File: src/rtl/ifq_pkg.sv
// Shared types and constants for the instruction-fetch queue.
package ifq_pkg;

    localparam int IFQ_AW = 32;
    localparam int IFQ_DW = 32;

    typedef logic [IFQ_DW-1:0] word_t;
    typedef logic [IFQ_AW-1:0] addr_t;

    // One queued instruction together with the word address it came from
    typedef struct packed {
        word_t inst;
        addr_t pc;
    } fetch_entry_t;

    localparam addr_t PC_INCR  = addr_t'(1);
    localparam addr_t RESET_PC = '0;

endpackage

File: src/rtl/ifetch_queue_if.sv
// Fetch-side bus: redirect input, memory request/response and decode hand-off.
// master = fetch queue, slave = surrounding pipeline / memory.
interface ifetch_queue_if #(
    parameter int AW = 32,
    parameter int DW = 32
);
    logic          redirect_valid;
    logic [AW-1:0] redirect_pc;
    logic          mem_req_valid;
    logic          mem_req_ready;
    logic [AW-1:0] mem_req_addr;
    logic          mem_resp_valid;
    logic [DW-1:0] mem_resp_data;
    logic          inst_valid;
    logic          inst_ready;
    logic [DW-1:0] inst;
    logic [AW-1:0] inst_pc;

    modport master (
        input  redirect_valid, redirect_pc, mem_req_ready,
               mem_resp_valid, mem_resp_data, inst_ready,
        output mem_req_valid, mem_req_addr, inst_valid, inst, inst_pc
    );

    modport slave (
        output redirect_valid, redirect_pc, mem_req_ready,
               mem_resp_valid, mem_resp_data, inst_ready,
        input  mem_req_valid, mem_req_addr, inst_valid, inst, inst_pc
    );
endinterface

File: src/rtl/ifq_fifo.sv
// Small synchronous FIFO of packed fetch entries; flush beats push and pop.
module ifq_fifo #(
    parameter int DEPTH = 4,
    parameter int W     = 64
) (
    input  logic                       clk,
    input  logic                       reset,
    input  logic                       flush_i,
    input  logic                       push_i,
    input  logic [W-1:0]               din_i,
    input  logic                       pop_i,
    output logic                       full_o,
    output logic                       empty_o,
    output logic [$clog2(DEPTH):0]     occ_o,
    output logic [W-1:0]               dout_o
);
    localparam int PW = $clog2(DEPTH);
    localparam int CW = PW + 1;

    logic [W-1:0]  mem [DEPTH];
    logic [PW-1:0] wr_q, wr_d, rd_q, rd_d;
    logic [CW-1:0] cnt_q, cnt_d;

    // Pointer and count update; pointers wrap naturally since DEPTH is a power of 2
    always_comb begin
        wr_d  = wr_q;
        rd_d  = rd_q;
        cnt_d = cnt_q;
        if (flush_i) begin
            wr_d  = '0;
            rd_d  = '0;
            cnt_d = '0;
        end else begin
            if (push_i) wr_d = wr_q + PW'(1);
            if (pop_i)  rd_d = rd_q + PW'(1);
            cnt_d = cnt_q + CW'(push_i) - CW'(pop_i);
        end
    end

    // Control state register
    always_ff @(posedge clk) begin
        if (reset) begin
            wr_q  <= '0;
            rd_q  <= '0;
            cnt_q <= '0;
        end else begin
            wr_q  <= wr_d;
            rd_q  <= rd_d;
            cnt_q <= cnt_d;
        end
    end

    // Entry storage; contents are don't-care until counted valid, so no reset
    always_ff @(posedge clk) begin
        if (push_i && !flush_i) mem[wr_q] <= din_i;
    end

    assign full_o  = (cnt_q == CW'(DEPTH));
    assign empty_o = (cnt_q == '0);
    assign occ_o   = cnt_q;
    assign dout_o  = mem[rd_q];

endmodule

File: src/rtl/ifetch_queue.sv
// Instruction-fetch queue: issues sequential word fetches under a credit limit,
// queues in-order responses with their PC, and flushes/refetches on redirect.
// Optional build macro IFQ_BYPASS_EN: a response arriving at an empty queue is
// presented to decode combinationally in the same cycle.
module ifetch_queue
    import ifq_pkg::*;
#(
    parameter int DEPTH = 4,
    parameter int AW    = IFQ_AW,
    parameter int DW    = IFQ_DW
) (
    input  logic          clk,
    input  logic          reset,
    ifetch_queue_if.master bus
);
    localparam int CW = $clog2(DEPTH) + 1;

    logic [AW-1:0] fetch_pc_q, fetch_pc_d;
    logic [AW-1:0] resp_pc_q, resp_pc_d;
    logic [CW-1:0] outst_q, outst_d;
    logic [CW-1:0] drop_q, drop_d;

    logic [CW-1:0]    occ;
    logic             fifo_full, fifo_empty;
    logic [DW+AW-1:0] fifo_dout;

    logic [CW:0] inflight;
    logic        req_valid, accept, resp, drop, keep, byp, byp_take, push, pop;

    // Credit: every accepted request already owns a queue slot for its response
    assign inflight  = {1'b0, outst_q} + {1'b0, occ};
    assign req_valid = !reset && !bus.redirect_valid && (inflight < (CW+1)'(DEPTH));
    assign accept    = req_valid && bus.mem_req_ready;

    // Response classification: drop stale data, bypass or enqueue the rest
    always_comb begin
        resp = bus.mem_resp_valid;
        drop = resp && (drop_q != '0);
        keep = resp && !drop && !bus.redirect_valid && !reset;
`ifdef IFQ_BYPASS_EN
        byp      = keep && fifo_empty;
        byp_take = byp && bus.inst_ready;
`else
        byp      = 1'b0;
        byp_take = 1'b0;
`endif
        push = keep && !byp_take && !fifo_full;
        pop  = !fifo_empty && bus.inst_ready;
    end

    // Next-state for PCs and counters; redirect overrides everything else
    always_comb begin
        outst_d    = outst_q + CW'(accept) - CW'(resp);
        drop_d     = drop_q - CW'(drop);
        fetch_pc_d = accept ? fetch_pc_q + AW'(PC_INCR) : fetch_pc_q;
        resp_pc_d  = keep   ? resp_pc_q  + AW'(PC_INCR) : resp_pc_q;
        if (bus.redirect_valid) begin
            // Every request still in flight after this cycle belongs to the old
            // path. drop_q only ever counts a subset of outst_q, so the new drop
            // count is simply what remains outstanding.
            drop_d     = outst_q - CW'(resp);
            fetch_pc_d = bus.redirect_pc;
            resp_pc_d  = bus.redirect_pc;
        end
    end

    // State register
    always_ff @(posedge clk) begin
        if (reset) begin
            fetch_pc_q <= AW'(RESET_PC);
            resp_pc_q  <= AW'(RESET_PC);
            outst_q    <= '0;
            drop_q     <= '0;
        end else begin
            fetch_pc_q <= fetch_pc_d;
            resp_pc_q  <= resp_pc_d;
            outst_q    <= outst_d;
            drop_q     <= drop_d;
        end
    end

    ifq_fifo #(.DEPTH(DEPTH), .W(DW + AW)) u_fifo (
        .clk     (clk),
        .reset   (reset),
        .flush_i (bus.redirect_valid),
        .push_i  (push),
        .din_i   ({bus.mem_resp_data, resp_pc_q}),
        .pop_i   (pop),
        .full_o  (fifo_full),
        .empty_o (fifo_empty),
        .occ_o   (occ),
        .dout_o  (fifo_dout)
    );

    assign bus.mem_req_valid = req_valid;
    assign bus.mem_req_addr  = fetch_pc_q;

    // Decode-side outputs: queue head, else bypassed response, else zero
    always_comb begin
        bus.inst_valid = 1'b0;
        bus.inst       = '0;
        bus.inst_pc    = '0;
        if (!fifo_empty) begin
            bus.inst_valid = 1'b1;
            bus.inst       = fifo_dout[DW+AW-1:AW];
            bus.inst_pc    = fifo_dout[AW-1:0];
        end else if (byp) begin
            bus.inst_valid = 1'b1;
            bus.inst       = bus.mem_resp_data;
            bus.inst_pc    = resp_pc_q;
        end
    end

endmodule

File: src/flat_wrapper.sv
// flat-port wrapper written by rule: the top's interface ports become plain ports
module ifetch_queue_flat import ifq_pkg::*;
#(
    parameter int DEPTH = 4,
    parameter int AW    = IFQ_AW,
    parameter int DW    = IFQ_DW
)
  (clk, reset, bus_redirect_valid, bus_redirect_pc, bus_mem_req_ready, bus_mem_resp_valid, bus_mem_resp_data, bus_inst_ready, bus_mem_req_valid, bus_mem_req_addr, bus_inst_valid, bus_inst, bus_inst_pc);
  ifetch_queue_if #(.AW(AW), .DW(DW)) bus_i ();
  input  logic clk;
  input  logic reset;
  input wire logic [$bits(bus_i.redirect_valid)-1:0] bus_redirect_valid;
  input wire logic [$bits(bus_i.redirect_pc)-1:0] bus_redirect_pc;
  input wire logic [$bits(bus_i.mem_req_ready)-1:0] bus_mem_req_ready;
  input wire logic [$bits(bus_i.mem_resp_valid)-1:0] bus_mem_resp_valid;
  input wire logic [$bits(bus_i.mem_resp_data)-1:0] bus_mem_resp_data;
  input wire logic [$bits(bus_i.inst_ready)-1:0] bus_inst_ready;
  output wire logic [$bits(bus_i.mem_req_valid)-1:0] bus_mem_req_valid;
  output wire logic [$bits(bus_i.mem_req_addr)-1:0] bus_mem_req_addr;
  output wire logic [$bits(bus_i.inst_valid)-1:0] bus_inst_valid;
  output wire logic [$bits(bus_i.inst)-1:0] bus_inst;
  output wire logic [$bits(bus_i.inst_pc)-1:0] bus_inst_pc;
  assign bus_i.redirect_valid = bus_redirect_valid;
  assign bus_i.redirect_pc = bus_redirect_pc;
  assign bus_i.mem_req_ready = bus_mem_req_ready;
  assign bus_i.mem_resp_valid = bus_mem_resp_valid;
  assign bus_i.mem_resp_data = bus_mem_resp_data;
  assign bus_i.inst_ready = bus_inst_ready;
  assign bus_mem_req_valid = bus_i.mem_req_valid;
  assign bus_mem_req_addr = bus_i.mem_req_addr;
  assign bus_inst_valid = bus_i.inst_valid;
  assign bus_inst = bus_i.inst;
  assign bus_inst_pc = bus_i.inst_pc;
  ifetch_queue #(.DEPTH(DEPTH), .AW(AW), .DW(DW)) u_core (.clk(clk), .reset(reset), .bus(bus_i));
endmodule
File: config.mk
export PLATFORM = ihp-sg13g2
export DESIGN_NAME = ifetch_queue_flat
export DESIGN_NICKNAME = d
export VERILOG_FILES = /design/src/rtl/ifq_pkg.sv /design/src/rtl/ifetch_queue_if.sv /design/src/rtl/ifq_fifo.sv /design/src/rtl/ifetch_queue.sv /design/src/flat_wrapper.sv
export SDC_FILE = /design/constraint.sdc
export NUM_CORES = 1
export LEC_CHECK = 0
export ABC_AREA = 0
export BUFFER_PORTS_ARGS = -buffer_cell sg13g2_buf_2
export CAP_MARGIN = 25
export CORE_MARGIN = 20
export CORE_UTILIZATION = 59
export CTS_CLUSTER_DIAMETER = 50
export CTS_CLUSTER_SIZE = 5
export DETAILED_ROUTE_END_ITERATION = 10
export PLACE_DENSITY_LB_ADDON = 0.05
export SYNTH_ARGS = -nofsm -noshare
export SYNTH_HDL_FRONTEND = slang
export SYNTH_HIERARCHICAL = 1
export SYNTH_SLANG_ARGS = --single-unit
File: constraint.sdc
create_clock -name clk -period 2.1 [get_ports clk]
set_input_delay 0 -clock clk [delete_from_list [all_inputs] [get_ports clk]]
set_output_delay 0 -clock clk [all_outputs]
set_load 0.03 [all_outputs]
File: ihp-sg13g2_excerpts/config.mk
# Some lines of ihp-sg13g2/config.mk
# The design's config.mk overrides what is set with ?=.
export DONT_USE_CELLS += \
sg13g2_lgcp_1 \
sg13g2_sighold \
sg13g2_slgcp_1 \
sg13g2_dfrbp_2
export IO_PLACER_V ?= Metal2
export IO_PLACER_H ?= Metal3
export MIN_ROUTING_LAYER    ?= Metal2
export MAX_ROUTING_LAYER    ?= Metal5
File: ihp-sg13g2_excerpts/tech.lef
# Some lines of ihp-sg13g2/lef/sg13g2_tech.lef
LAYER Metal1
  TYPE ROUTING ;
  DIRECTION HORIZONTAL ;
  PITCH 0.42 ;
  WIDTH 0.16 ;
END Metal1
LAYER Metal2
  TYPE ROUTING ;
  DIRECTION VERTICAL ;
  PITCH 0.48 ;
  WIDTH 0.20 ;
END Metal2
LAYER Metal3
  TYPE ROUTING ;
  DIRECTION HORIZONTAL ;
  PITCH 0.42 ;
  WIDTH 0.20 ;
END Metal3
LAYER Metal4
  TYPE ROUTING ;
  DIRECTION VERTICAL ;
  PITCH 0.48 ;
  WIDTH 0.20 ;
END Metal4
LAYER Metal5
  TYPE ROUTING ;
  DIRECTION HORIZONTAL ;
  PITCH 0.42 ;
  WIDTH 0.20 ;
END Metal5
# Some lines of ihp-sg13g2/lef/sg13g2_stdcell.lef
SITE CoreSite
  CLASS CORE ;
  SIZE 0.48 BY 3.78 ;
END CoreSite
File: ihp-sg13g2_excerpts/setRC.tcl
# Some lines of ihp-sg13g2/setRC.tcl
# Resistance in kohm and capacitance in pF, per um of wire. Final timing uses extracted values instead.
set_layer_rc -layer Metal2 -resistance 2.53519E-03 -capacitance 1.69121E-04
set_layer_rc -layer Metal3 -resistance 1.54329E-03 -capacitance 1.82832E-04
set_layer_rc -layer Metal4 -resistance 6.31424E-04 -capacitance 1.66454E-04
set_layer_rc -layer Metal5 -resistance 6.84051E-04 -capacitance 8.57431E-05
set_wire_rc -signal -resistance 2.07259E-03 -capacitance 1.73072E-04
set_wire_rc -clock -resistance 2.48603E-03 -capacitance 1.44812E-04
File: ihp-sg13g2_excerpts/cells.lib
/* Excerpt of the cell library that the flow read, with its values unchanged. Cells: for some kinds
   of gate, the type with the most total area after synthesis of the first run. Some cells of the
   worst setup path after layout of the first run are included. Some of that path's arcs have their
   delay table, with only the index points near the path's slews and loads. Where several tables fit
   an arc's edges, the slowest sets its delay; tables that set no delay on this path are left out.
   Other cells, attributes and tables are omitted. */
/* ihp-sg13g2/lib/sg13g2_stdcell_typ_1p20V_25C.lib */
library (sg13g2_stdcell_typ_1p20V_25C) {
  delay_model : table_lookup;
  capacitive_load_unit (1,pf);
  leakage_power_unit : "1pW";
  time_unit : "1ns";
  voltage_unit : "1V";
  nom_temperature : 25;
  nom_voltage : 1.2;
  operating_conditions (sg13g2_stdcell_typ_1p20V_25C) {
    process : 1;
    temperature : 25;
    voltage : 1.2;
  }
  lu_table_template (TIMING_DELAY_7x7ds1) {
    variable_1 : input_net_transition;
    variable_2 : total_output_net_capacitance;
  }
  cell (sg13g2_buf_16) {
    area : 45.36;
    cell_leakage_power : 1385.39;
    pin (X) {
      direction : "output";
      function : "A";
      max_capacitance : 4.8;
    }
    pin (A) {
      direction : "input";
      capacitance : 0.0170499;
    }
  }
  cell (sg13g2_buf_4) {
    area : 14.5152;
    pin (X) {
      direction : "output";
      function : "A";
      max_capacitance : 1.2;
      timing () {
        related_pin : "A";
        timing_sense : positive_unate;
        timing_type : combinational;
        cell_rise (TIMING_DELAY_7x7ds1) {
          index_1 ("0.0966, 0.174");
          index_2 ("0.001, 0.0936, 0.156");
          values ( \
            "0.112562, 0.189354, 0.233147", \
            "0.142069, 0.221334, 0.264958" \
          );
        }
      }
    }
    pin (A) {
      direction : "input";
      capacitance : 0.00370215;
    }
  }
  cell (sg13g2_dfrbpq_1) {
    area : 48.9888;
    cell_leakage_power : 510.516;
    pin (Q) {
      direction : "output";
      function : "IQ";
      max_capacitance : 0.3;
    }
    pin (CLK) {
      direction : "input";
      capacitance : 0.00276968;
    }
    pin (D) {
      direction : "input";
      capacitance : 0.00141962;
    }
    pin (RESET_B) {
      direction : "input";
      capacitance : 0.00508666;
    }
    ff (IQ,IQN) {
      clear : "RESET_B'";
      clocked_on : "CLK";
      next_state : "D";
    }
  }
  cell (sg13g2_mux2_1) {
    area : 18.144;
    cell_leakage_power : 246.339;
    pin (X) {
      direction : "output";
      function : "(!S*A0)+(S*A1)";
      max_capacitance : 0.3;
    }
    pin (A0) {
      direction : "input";
      capacitance : 0.00278055;
    }
    pin (A1) {
      direction : "input";
      capacitance : 0.00288461;
    }
    pin (S) {
      direction : "input";
      capacitance : 0.00505031;
    }
  }
  cell (sg13g2_mux2_2) {
    area : 19.9584;
    pin (X) {
      direction : "output";
      function : "(!S*A0)+(S*A1)";
      max_capacitance : 0.6;
      timing () {
        related_pin : "S";
        timing_sense : negative_unate;
        timing_type : combinational;
        when : "(A0 * !A1)";
        cell_fall (TIMING_DELAY_7x7ds1) {
          index_1 ("0.0186, 0.0966, 0.174");
          index_2 ("0.001, 0.0468");
          values ( \
            "0.15996, 0.238554", \
            "0.193317, 0.272163", \
            "0.214624, 0.293276" \
          );
        }
      }
    }
    pin (A0) {
      direction : "input";
      capacitance : 0.00277208;
    }
    pin (A1) {
      direction : "input";
      capacitance : 0.00287527;
    }
    pin (S) {
      direction : "input";
      capacitance : 0.00504218;
    }
  }
  cell (sg13g2_nand2b_2) {
    area : 14.5152;
    pin (Y) {
      direction : "output";
      function : "!(!A_N*B)";
      max_capacitance : 0.6;
      timing () {
        related_pin : "B";
        timing_sense : negative_unate;
        timing_type : combinational;
        cell_fall (TIMING_DELAY_7x7ds1) {
          index_1 ("0.0966, 0.174");
          index_2 ("0.001, 0.0468, 0.078");
          values ( \
            "0.0485484, 0.170376, 0.237851", \
            "0.0602434, 0.206255, 0.277839" \
          );
        }
      }
    }
    pin (A_N) {
      direction : "input";
      capacitance : 0.00219968;
    }
    pin (B) {
      direction : "input";
      capacitance : 0.00561566;
    }
  }
  cell (sg13g2_nor3_2) {
    area : 16.3296;
    pin (Y) {
      direction : "output";
      function : "!(A+B+C)";
      max_capacitance : 0.6;
      timing () {
        related_pin : "C";
        timing_sense : negative_unate;
        timing_type : combinational;
        cell_rise (TIMING_DELAY_7x7ds1) {
          index_1 ("0.0186, 0.0966, 0.174, 0.3294");
          index_2 ("0.001, 0.0468, 0.078");
          values ( \
            "0.0462979, 0.253526, 0.390759", \
            "0.0695274, 0.282839, 0.420789", \
            "0.0837911, 0.313448, 0.451341", \
            "0.103388, 0.372808, 0.514885" \
          );
        }
      }
    }
    pin (A) {
      direction : "input";
      capacitance : 0.00575969;
    }
    pin (B) {
      direction : "input";
      capacitance : 0.0057518;
    }
    pin (C) {
      direction : "input";
      capacitance : 0.00557185;
    }
  }
}
Cells and area after synthesis of the first run, for the excerpt's cell types:

Instances and area
* dfrbpq_1: number 335, area of all instances 16411.2 um^2
* mux2_1: number 179, area of all instances 3247.8 um^2
* mux2_2: number 82, area of all instances 1636.6 um^2
* buf_16: number 25, area of all instances 1134.0 um^2
* buf_4: number 7, area of all instances 101.6 um^2
* nor3_2: number 5, area of all instances 81.6 um^2
* nand2b_2: number 1, area of all instances 14.5 um^2
* types not in the excerpt (29): number 607, area of all instances 7783.6 um^2
* all cells: number 1241, area of all instances 30411.0 um^2

Slew, load and delay along the final worst setup path of the first run:

Loads are pin plus wire capacitance. Wire resistance can move a delay away from a plain table lookup.

* kind: reg2reg
* launch clock arrival: 0.3894 ns

Arc by arc
* dfrbpq_1: pins CLK->Q, edge in and out rise->fall, wire delay to the input 0.0000 ns, input transition 0.0212 ns, output load 0.0206 pF, arc delay 0.2033 ns, arrival at the output 0.5926 ns
* nor2_2: pins A->Y, edge in and out fall->rise, wire delay to the input 0.0002 ns, input transition 0.0708 ns, output load 0.0233 pF, arc delay 0.1264 ns, arrival at the output 0.7193 ns
* nand3_1: pins C->Y, edge in and out rise->fall, wire delay to the input 0.0001 ns, input transition 0.1135 ns, output load 0.0229 pF, arc delay 0.2262 ns, arrival at the output 0.9457 ns
* nor2_1: pins B->Y, edge in and out fall->rise, wire delay to the input 0.0002 ns, input transition 0.2192 ns, output load 0.0104 pF, arc delay 0.1498 ns, arrival at the output 1.0957 ns
* nand2b_2: pins B->Y, edge in and out rise->fall, wire delay to the input 0.0001 ns, input transition 0.1297 ns, output load 0.0280 pF, arc delay 0.1311 ns, arrival at the output 1.2269 ns
* nor3_2: pins C->Y, edge in and out fall->rise, wire delay to the input 0.0003 ns, input transition 0.1104 ns, output load 0.0579 pF, arc delay 0.3369 ns, arrival at the output 1.5642 ns
* buf_1: pins A->X, edge in and out rise->rise, wire delay to the input 0.0005 ns, input transition 0.3840 ns, output load 0.0306 pF, arc delay 0.2307 ns, arrival at the output 1.7954 ns
* buf_4: pins A->X, edge in and out rise->rise, wire delay to the input 0.0008 ns, input transition 0.1326 ns, output load 0.0672 pF, arc delay 0.1814 ns, arrival at the output 1.9775 ns
* mux2_2: pins S->X, edge in and out rise->fall, wire delay to the input 0.0008 ns, input transition 0.0838 ns, output load 0.0060 pF, arc delay 0.1964 ns, arrival at the output 2.1746 ns

* data arrival time: 2.1747 ns
* data required time: 2.3715 ns
* slack: 0.1968 ns

==> metrics.cfg, run 1 <==
[run_status]
outcome=finished, violations left
violations=fanout limit

[clock_tree]
cts_tree=built
clock-sinks=335
htreeDepth=4
clk_pin_slew_ns=0.02
insertion_delay_ns=0.40
cts_buffers=86
root_buffer=buf_8
cts_buffer_depth=3

[sta]
setup_ws_ns=0.197
fin_worst_skew_ns=0.00768
holdWs_ns=0.174
slew_violations=0
min_period_ns=1.90
tightestPinTransition_ns=0.428
rsz0062_at_grt=false
finalSetupViolations=0
max_freq_mhz=525
finalSetupTns_ns=0
hold_viol=0
drv_fanout=1
finalCritPeriodShare_pct=90.6
slew_headroom_pct=82.9

[cells_and_area]
fin_nets=2001
postLayoutCellArea_um2=39200
multi_input_area_um2=12100
final_cell_mix=dfrbpq_1 (335), tiehi (335), buf_2 (186)
syn_to_final_growth_pct=29.0
drive_gt1_share_pct=20.0
fill_cells=1818
diodes=0
ff_latch_area_um2=16400

[synthesis]
syn_area_per_cell_um2=24.5
synth_top_area_share_pct=54.0
syn_area_um2=30400
yosysSeqAreaShare_pct=54.0
yosys_warnings=5
synthCells=1241
ys_seq_elements=335
synth_area_leaders=dfrbpq_1 (54%), mux2_1 (11%), mux4_1 (8.0%)
synth_cell_types=36
yosys.area.top_type=dfrbpq_1

[floorplanning]
dieWidth_um=267
num_tap_cells=0
pin_count=168
row_count=59
die_h_um=267
initial_utilization_pct=60.2
design.die.area_um2=71300
coreArea_um2=50500

[drt]
drc_errors=0
via_per_inst=5.70
drt-pass1-iter-count=4
dr_total_vias=11100
detail_route.wl_per_cell_um=28.4
ant_nets=0
drt_iter0_markers=476
drt-total-wl_um=55400

[placement]
dp_worst_setup_slack_ns=0.200
place.gp.congestion=0.564
dp_hpwl_um=40000
port_buffers=167
placed_cell_area_um2=33600

[critical_path]
max_stage_delay_ns=0.34
crit_path_end_kind=register
critPathBufInv=2
worst-setup-path-type=register to register
crit_chain=nor2_2 -> nand3_1 -> nor2_1 -> nand2b_2 -> nor3_2 -> buf_1 -> buf_4 -> mux2_2
worstPathArrival_ns=2.17
r2r_slack_ns=0.20
critPathLaunchType=register
critPathTopFamily=simple AND/OR/NAND/NOR gates
r2r_start=u_core/drop_q[1]$_SDFF_PP0_
rr_worst_depth=8
crit_required_ns=2.37
regToRegEndpoint=u_core/u_fifo/mem[0][43]$_DFFE_PP_
critPathMaxFanout=8
cpMaxStageDelayCell=nor3_2

[global_route]
grt_antenna_before_repair=0
grt_usage_pct=10.1
grt-ovfl-total=0
first_global_vias=12200
grt_first_pass_wirelength_um=86500
grt_max_degree=17

[power_and_ir_drop]
leakagePower_nw=1060
peakVddDrop_uv=6340
cellPowerDensity_nw_per_um2=511

[hold_path]
hold_start=bus_redirect_pc[19]
worstHoldPathCells=4
holdPathEnd=u_core/bus.mem_req_addr[19]$_SDFFE_PP0P_
min_path_type=input pin to register

[job]
max-cap-violations=0

## what timing repair did
action / 4_1_cts / 5_1_grt
setup buffers: 0 / 0
gates resized for setup: 0 / 0
endpoints found under the hold margin: 196 / 1
hold buffers: 71 / 1
## report_power, final
| part | switching [mW] | internal, mW | total (mW) |
|---|---|---|---|
| clock network | 2.50 | 6.66 | 9.15 |
| registers | 0.230 | 9.28 | 9.51 |
| logic | 0.510 | 0.878 | 1.39 |
| total | 3.24 | 16.8 | 20.1 |
## worst reg2reg max path, delay by kind of cell (launching register included)
family                 cells  stage delay [ns]
and+or+nand+nor            5             0.98
buffers and inverters      2             0.41
muxes                      1             0.20
DFF                        1             0.20
## final cells by class
class | count | area share (%)
Multi-Input combinational cell | 792 | 30.9
Inverter | 17 | 0.236
Tie cell | 335 | 6.20
Clock inverter | 8 | 0.120
Timing Repair Buffer | 364 | 9.53
Sequential cell | 335 | 41.8
Clock buffer | 97 | 11.2
## cell families (layout without fill, tap and decap cells)
kind of cell / after synthesis / count (layout) / share of synthesized area [%]
simple gates: 300 / 300 / 9.67
mux: 325 / 325 / 24.1
xor+xnor: 58 / 58 / 2.77
compound gates: 109 / 109 / 3.35
flops: 335 / 335 / 54.0
buf+inv: 112 / 486 / 6.12
other cells: 2 / 335 / 0.0477
## per-layer routing
| layer | routed length [um] | part of all wire (%) | track usage, % | up-vias |
|---|---|---|---|---|
| Metal5 | 0 | 0 | 0 | - |
| Metal4 | 680 | 1.2 | 0.0300 | 2 |
| Metal3 | 24500 | 44 | 16.5 | 123 |
| Metal2 | 30200 | 54 | 24.8 | 5081 |
| Metal1 | - | - | - | 5897 |
## synth_stat cells, drive strengths merged
cell type,count
and3,9
nand3,24
nor3,28
mux2,261
a21o,6
nand4,20
a22oi,4
dfrbpq,335
or2,9
tiehi,2
nor2b,74
xnor2,44
xor2,14
and4,15
nand2b,6
o21ai,38
nand2,24
a21oi,61
or4,3
nand3b,4
nor2,34
buf,95
and2,18
inv,17
nor4,32
mux4,64
## worst max path at each step
stage | cells after the start | startpoint | endpoint
2_1_floorplan | 10 | u_core/drop_q[1]$_SDFF_PP0_ | u_core/u_fifo/mem[2][25]$_DFFE_PP_
3_3_place_gp | 8 | u_core/drop_q[1]$_SDFF_PP0_ | u_core/u_fifo/mem[0][26]$_DFFE_PP_
3_5_place_dp | 8 | u_core/drop_q[1]$_SDFF_PP0_ | u_core/u_fifo/mem[0][28]$_DFFE_PP_
4_1_cts | 8 | u_core/drop_q[1]$_SDFF_PP0_ | u_core/u_fifo/mem[0][28]$_DFFE_PP_
5_1_grt | 8 | u_core/drop_q[1]$_SDFF_PP0_ | u_core/u_fifo/mem[0][28]$_DFFE_PP_
6_report | 8 | u_core/drop_q[1]$_SDFF_PP0_ | u_core/u_fifo/mem[0][43]$_DFFE_PP_
## per-stage QoR
| stage | cells | utilization [%] | total power, mW |
|---|---|---|---|
| 2_1_floorplan | 1574 | - | 10.5 |
| 3_3_place_gp | 1771 | 66.5 | 10.8 |
| 3_5_place_dp | 1771 | 66.5 | 10.8 |
| 4_1_cts | 1947 | 77.6 | 20.1 |
| 5_1_grt | 1948 | 77.6 | 20.5 |
| 6_report | 1948 | 77.6 | 20.1 |
## registers in the layout, indices dropped and copies added (netlist names), named ones only
signal / flops
u_core/u_fifo/occ_o: 3
u_core/u_fifo/mem: 256
u_core/bus.mem_req_addr: 32
u_core/drop_q: 3
u_core/u_fifo/rd_q: 2
u_core/u_fifo/wr_q: 2
u_core/outst_q: 3
u_core/resp_pc_q: 32
No activity file was read; power rests on OpenSTA's default activity.
==> run 2, diff against run 1 <==
CTS_CLUSTER_DIAMETER = 100   (was 50)
PLACE_DENSITY = 0.93   (was default)
PLACE_DENSITY_LB_ADDON = default   (was 0.05)
==> run 2 against run 1 <==
  * The run still ends with fanout limit unresolved
  * Critical path depth decreased by 2
  * Cell count shrank 0.62%
  * Largest power group unchanged
  * Sequential share of layout area grew 0.17 points
==> metrics.cfg, run 2 (synthesis gave the netlist of run 1 again) <==
[cells_and_area]
largest_reg_flops=256
multi_input_area_um2=12100
fill_cells=1669
syn_to_final_growth_pct=28.5
ff_latch_area_um2=16400
diodes=0
regMostFlops=u_core/u_fifo/mem
final_cell_mix=dfrbpq_1 (335), tiehi (335), buf_2 (198)
fin_nets=1995
drive_gt1_share_pct=20.2
final_cell_count_no_fill=1936

[drt]
drt-metal2-wl_um=37100
ant_nets=0
via_per_inst=6.28
detail_route.wl_per_cell_um=33.7
dr_total_vias=12200
drc_errors=0
drt-total-wl_um=65200
drt-pass1-iter-count=5
metal3_length_um=25200
drt_iter0_markers=932
route.metal4.wl_um=2910

[power_and_ir_drop]
intPower_mw=16.8
combPwrFrac_pct=7.2
p_sw_share_pct=16.6
power_frac_seq_pct=47.3
cellPowerDensity_nw_per_um2=516
power_frac_clock_pct=45.4
leakagePower_nw=1090
peakVddDrop_uv=4550
p_sw_mw=3.34

[sta]
max_freq_mhz=532
finalSetupTns_ns=0
fin_worst_skew_ns=0.00906
rsz0062_at_grt=false
hold_viol=0
tightestPinTransition_ns=0.400
drv_fanout=1
slew_violations=0
finalCritPeriodShare_pct=89.5
finalSetupViolations=0
slew_headroom_pct=84.0
min_period_ns=1.88

[global_route]
grt_antenna_before_repair=0
first_global_vias=12600
grt-ovfl-total=0
grt_first_pass_wirelength_um=98800
grt_max_degree=17
grt_usage_pct=11.8

[placement]
dp.cells=1769
place.gp.congestion=0.565
port_buffers=167
dp_hpwl_um=42200

[clock_tree]
cts_buffers=84
htreeDepth=4
cts_setup_buffers=0
root_buffer=buf_8
cts_buffer_depth=3
clk_pin_slew_ns=0.02
insertion_delay_ns=0.40
clock-sinks=335
cts_tree=built

[job]
max-cap-violations=0

[run_status]
outcome=finished, violations left
violations=fanout limit

[critical_path]
worst-setup-path-type=register to primary output
crit_path_end_kind=primary output
worstPathArrival_ns=1.88
crit_required_ns=2.10
critPathLaunchType=register
critPathMaxFanout=8

[floorplanning]
coreArea_um2=50500
initial_utilization_pct=60.2
row_count=59
pin_count=168
dieWidth_um=267
die_h_um=267
num_tap_cells=0
design.die.area_um2=71300

[hold_path]
min_path_type=input pin to register

## run 2: cell types whose count changed in the layout (fill, tap and decap cells not counted)
cell           previous run  this run
buf_1                    95        90
inv_2                     2         0
buf_2                   186       198
inv_1                    23        17
buf_8                     4         2
dlygate4sd3_1            72        70
buf_4                     8         1
## run 2: per-stage QoR
stage / util [%] / area, um2 / setup WS (ns) / power [mW] / hold slack (ns)
after floorplan: - / 32800 / 0.660 / 10.5 / 0.0956
after detailed placement: 66.4 / 33500 / 0.323 / 10.9 / 0.190
after global placement: 66.4 / 33500 / 0.383 / 10.8 / 0.185
after CTS: 77.3 / 39100 / 0.164 / 20.1 / 0.128
final: 77.3 / 39100 / 0.220 / 20.1 / 0.187
after global routing: 77.3 / 39100 / 0.0250 / 20.6 / 0.132
## run 2: cell type report
type                       count  share of cell area, %
multi-input combinational    792                   31.0
tie                          335                   6.22
inverter                      17                  0.237
clock buffer                  97                   11.2
timing repair buffer         360                   9.29
sequential                   335                   42.0
## run 2: what timing repair did
| action | 4_1_cts | 5_1_grt |
|---|---|---|
| hold buffers | 70 | 0 |
| hold endpoints to repair | 204 | 0 |
| gates resized for setup | 0 | 0 |
## run 2: routing by layer
metal / track usage, % / vias up / share of wire (%)
Metal3: 16.3 / 470 / 39
Metal4: 0.348 / 7 / 4.5
Metal5: 0 / - / 0.032
Metal2: 32.5 / 5798 / 57
Metal1: - / 5891 / -
## run 2: worst max-delay path, stage by stage (launching register included)
cell	delay [ns]
dfrbpq_1	0.24
nor3_1	0.34
buf_1	0.25
buf_1	0.23
buf_1	0.20
nor2b_1	0.08
buf_2	0.13
## run 2: power by group through the flow
| stage | registers [mW] | logic [mW] | clock network [mW] |
|---|---|---|---|
| 4_1_cts | 9.52 | 1.41 | 9.15 |
| 6_report | 9.54 | 1.46 | 9.15 |
| 2_1_floorplan | 9.52 | 1.00 | 0 |
| 5_1_grt | 9.57 | 1.55 | 9.44 |
| 3_5_place_dp | 9.57 | 1.30 | 0 |
| 3_3_place_gp | 9.54 | 1.27 | 0 |
## run 2: final timing paths
check / depth (start not counted) / slack (ns) / to / from
worst max register to register: 8 / 0.23 / u_core/u_fifo/mem[2][37]$_DFFE_PP_ / u_core/drop_q[0]$_SDFF_PP0_
worst max-delay path: 6 / 0.22 / bus_inst[4] / u_core/u_fifo/occ_o[1]$_SDFF_PP0_
worst min register to register: 1 / 0.31 / u_core/u_fifo/mem[0][1]$_DFFE_PP_ / u_core/u_fifo/mem[0][1]$_DFFE_PP_
worst min-delay path: 3 / 0.19 / u_core/u_fifo/mem[3][38]$_DFFE_PP_ / bus_mem_resp_data[6]
==> run 3, diff against run 2 <==
ABC_AREA = 1   (was 0)
==> run 3 against run 2 <==
  * The run ends with fanout limit, setup timing unresolved
  * Total power barely moved
  * Sequential cell count did not move
  * Via count rose by 46%
  * First-iteration DRC count rose by 75%
  * Sequential power fell by 1%
  * Non-clock buffer count rose by 150
  * Cell area rose by 3.4%
  * Global-route usage rose by 2.5 points
  * Sequential share of layout area fell by 1.3 points
  * Critical path type is now register to register
  * Critical endpoint is now u_core/resp_pc_q[31]$_SDFFE_PP0P_
  * Largest cell class unchanged
==> metrics.cfg, run 3 <==
[synthesis]
syn_area_per_cell_um2=16.4
synth_cell_types=35
yosysMostFrequentCell=nand2_1
yosys_warnings=5
ys_seq_elements=335
synthCells=1933
syn_area_um2=31600
synth_top_area_share_pct=51.9
dominantRegCellSynth=dfrbpq_1
yosysSeqAreaShare_pct=51.9
synth_area_leaders=dfrbpq_1 (52%), nand2_1 (10%), o21ai_1 (8.6%)
yosys.area.top_type=dfrbpq_1
synth_common_cells=nand2_1 (443), dfrbpq_1 (335), o21ai_1 (300)

[cells_and_area]
regMostFlops=u_core/u_fifo/mem
fin_nets=2791
syn_to_final_growth_pct=27.7
fill_cells=1862
largest_reg_flops=256
diodes=0
final_cell_count_no_fill=2735
drive_gt1_share_pct=12.8
final_common_cell=nand2_1
final_cell_mix=nand2_1 (438), tiehi (335), dfrbpq_1 (328)

[floorplanning]
coreArea_um2=52400
initial_utilization_pct=60.4
dieWidth_um=272
num_tap_cells=0
design.die.area_um2=73700
die_h_um=272
row_count=60
pin_count=168

[drt]
route.metal4.wl_um=9990
metal3_length_um=30800
dr_total_vias=17800
drt_iter0_markers=1628
drt-total-wl_um=81900
detail_route.wl_per_cell_um=30.0
drc_errors=0
ant_nets=0
via_per_inst=6.51
drt-metal2-wl_um=41100
drt-pass1-iter-count=5

[power_and_ir_drop]
leakagePower_nw=1120
finalPower_mw=20.1
power_frac_clock_pct=46.0
intPower_mw=16.5
p_sw_mw=3.66
p_sw_share_pct=18.2
combPwrFrac_pct=7.1
peakVddDrop_uv=16400
power_frac_seq_pct=46.9
cellPowerDensity_nw_per_um2=499

[clock_tree]
clk_pin_slew_ns=0.02
cts_buffers=84
htreeDepth=4
root_buffer=buf_8
insertion_delay_ns=0.42
clock-sinks=335
cts_buffer_depth=3
cts_tree=built

[global_route]
first_global_vias=16900
grt_antenna_before_repair=0
grt_first_pass_wirelength_um=124000
grt_max_degree=17
grt_usage_pct=14.3
grt-ovfl-total=0

[sta]
finalSetupViolations=19
tightestPinTransition_ns=0.453
drv_fanout=1
rsz0062_at_grt=true
min_period_ns=2.78
fin_worst_skew_ns=0.0209
hold_viol=0
slew_violations=0
slew_headroom_pct=81.9
max_freq_mhz=360
finalCritPeriodShare_pct=132
setup_ws_ns=-0.678
holdWs_ns=0.205

[placement]
place.gp.congestion=0.548
port_buffers=167
dp_hpwl_um=50100
dp.cells=2532

[run_status]
violations=fanout limit, setup timing
outcome=finished, violations left

[critical_path]
r2r_start=u_core/resp_pc_q[1]$_SDFFE_PP0P_
crit_required_ns=2.37
rr_worst_depth=19
worstPathArrival_ns=3.04
r2r_slack_ns=-0.68
crit_path_end_kind=register
critPathLaunchType=register
regToRegEndpoint=u_core/resp_pc_q[31]$_SDFFE_PP0P_
critPathMaxFanout=3
worst-setup-path-type=register to register

[hold_path]
worstHoldPathCells=4
hold_start=bus_redirect_pc[9]
min_path_type=input pin to register
holdPathEnd=u_core/bus.mem_req_addr[9]$_SDFFE_PP0P_

[job]
max-cap-violations=0

[run 3: cell types whose count changed after synthesis, sizes merged, moves of 31 or more]
cell and change:
mux4 -64, nand2 +423, xnor2 -37, a22oi +99, a21oi +153, o21ai +262
mux2 -261, inv +124, nor4 -31, buf +46
[run 3: how the worst max path moves through the flow]
stage / slack (ns) / from / to / cells past startpoint
2_1_floorplan: -0.33 / u_core/bus.mem_req_addr[0]$_SDFFE_PP0P_ / u_core/bus.mem_req_addr[31]$_SDFFE_PP0P_ / 16
3_3_place_gp: -0.02 / u_core/bus.mem_req_addr[2]$_SDFFE_PP0P_ / u_core/bus.mem_req_addr[31]$_SDFFE_PP0P_ / 17
3_5_place_dp: -0.17 / u_core/resp_pc_q[1]$_SDFFE_PP0P_ / u_core/resp_pc_q[31]$_SDFFE_PP0P_ / 17
4_1_cts: -0.20 / u_core/resp_pc_q[1]$_SDFFE_PP0P_ / u_core/resp_pc_q[31]$_SDFFE_PP0P_ / 19
5_1_grt: -0.80 / u_core/resp_pc_q[1]$_SDFFE_PP0P_ / u_core/resp_pc_q[31]$_SDFFE_PP0P_ / 19
6_report: -0.68 / u_core/resp_pc_q[1]$_SDFFE_PP0P_ / u_core/resp_pc_q[31]$_SDFFE_PP0P_ / 19
[run 3: worst max-delay path: stages, from the launching register on]
cell      delay, ns
dfrbpq_2       0.19
nand2_2        0.07
nor3_2         0.14
nand4_1        0.18
nor3_2         0.14
nand4_1        0.17
buf_1          0.12
nor3_2         0.11
nand4_1        0.17
buf_2          0.14
nor3_2         0.08
nand4_1        0.18
nor3_2         0.14
nand4_1        0.16
buf_2          0.12
nor3_2         0.17
nand2_2        0.10
nand2b_1       0.06
nand3_1        0.12
a21oi_2        0.09
[run 3: final cells by class]
class | count | area, um2 | share of cell area, %
inverter | 141 | 806 | 1.99
timing repair buffer | 510 | 4740 | 11.7
clock buffer | 100 | 4400 | 10.9
tie | 335 | 2430 | 6.02
sequential | 335 | 16400 | 40.7
multi-input combinational | 1314 | 11600 | 28.7
[run 3: kinds of logic after synthesis]
| logic type | after synthesis | synth area share, % |
|---|---|---|
| XOR/XNOR | 11 | 0.505 |
| AO/OA/AOI/OAI | 631 | 18.9 |
| flip-flops | 335 | 51.9 |
| other | 2 | 0.0459 |
| AND/OR/NAND/NOR | 672 | 17.0 |
| buffers and inverters | 282 | 11.7 |
[run 3: stage by stage]
step | setup slack (ns) | TNS [ns] | cell area, um2 | utilization, %
6_report | -0.678 | -6.30 | 40400 | 77.1
3_3_place_gp | -0.0207 | -0.0302 | 34400 | 65.7
5_1_grt | -0.800 | -8.95 | 40400 | 77.1
4_1_cts | -0.202 | -2.17 | 40400 | 77.1
3_5_place_dp | -0.174 | -1.09 | 34400 | 65.7
2_1_floorplan | -0.328 | -3.01 | 34100 | -
[run 3: power by group through the flow]
stage,clock network [mW],registers [mW],logic [mW]
3_3_place_gp,0,9.45,1.16
5_1_grt,9.54,9.46,1.54
3_5_place_dp,0,9.47,1.21
2_1_floorplan,0,9.44,0.859
4_1_cts,9.20,9.42,1.34
6_report,9.27,9.44,1.43
[run 3: timing repair]
| action | in CTS | in global routing |
|---|---|---|
| hold endpoints to repair | 201 | 0 |
| hold buffers | 71 | 0 |
| setup endpoints to repair | 14 | 44 |
| setup buffers | 47 | 17 |
| gates resized for setup | 16 | 34 |
| pin swaps | 5 | 20 |
[run 3: routing by layer]
layer | up-vias | part of all wire [%] | GRT usage, %
Metal5 | - | 0.059 | 0
Metal1 | 8030 | - | -
Metal4 | 12 | 12 | 2.64
Metal2 | 8305 | 50 | 38.7
Metal3 | 1445 | 38 | 18.5
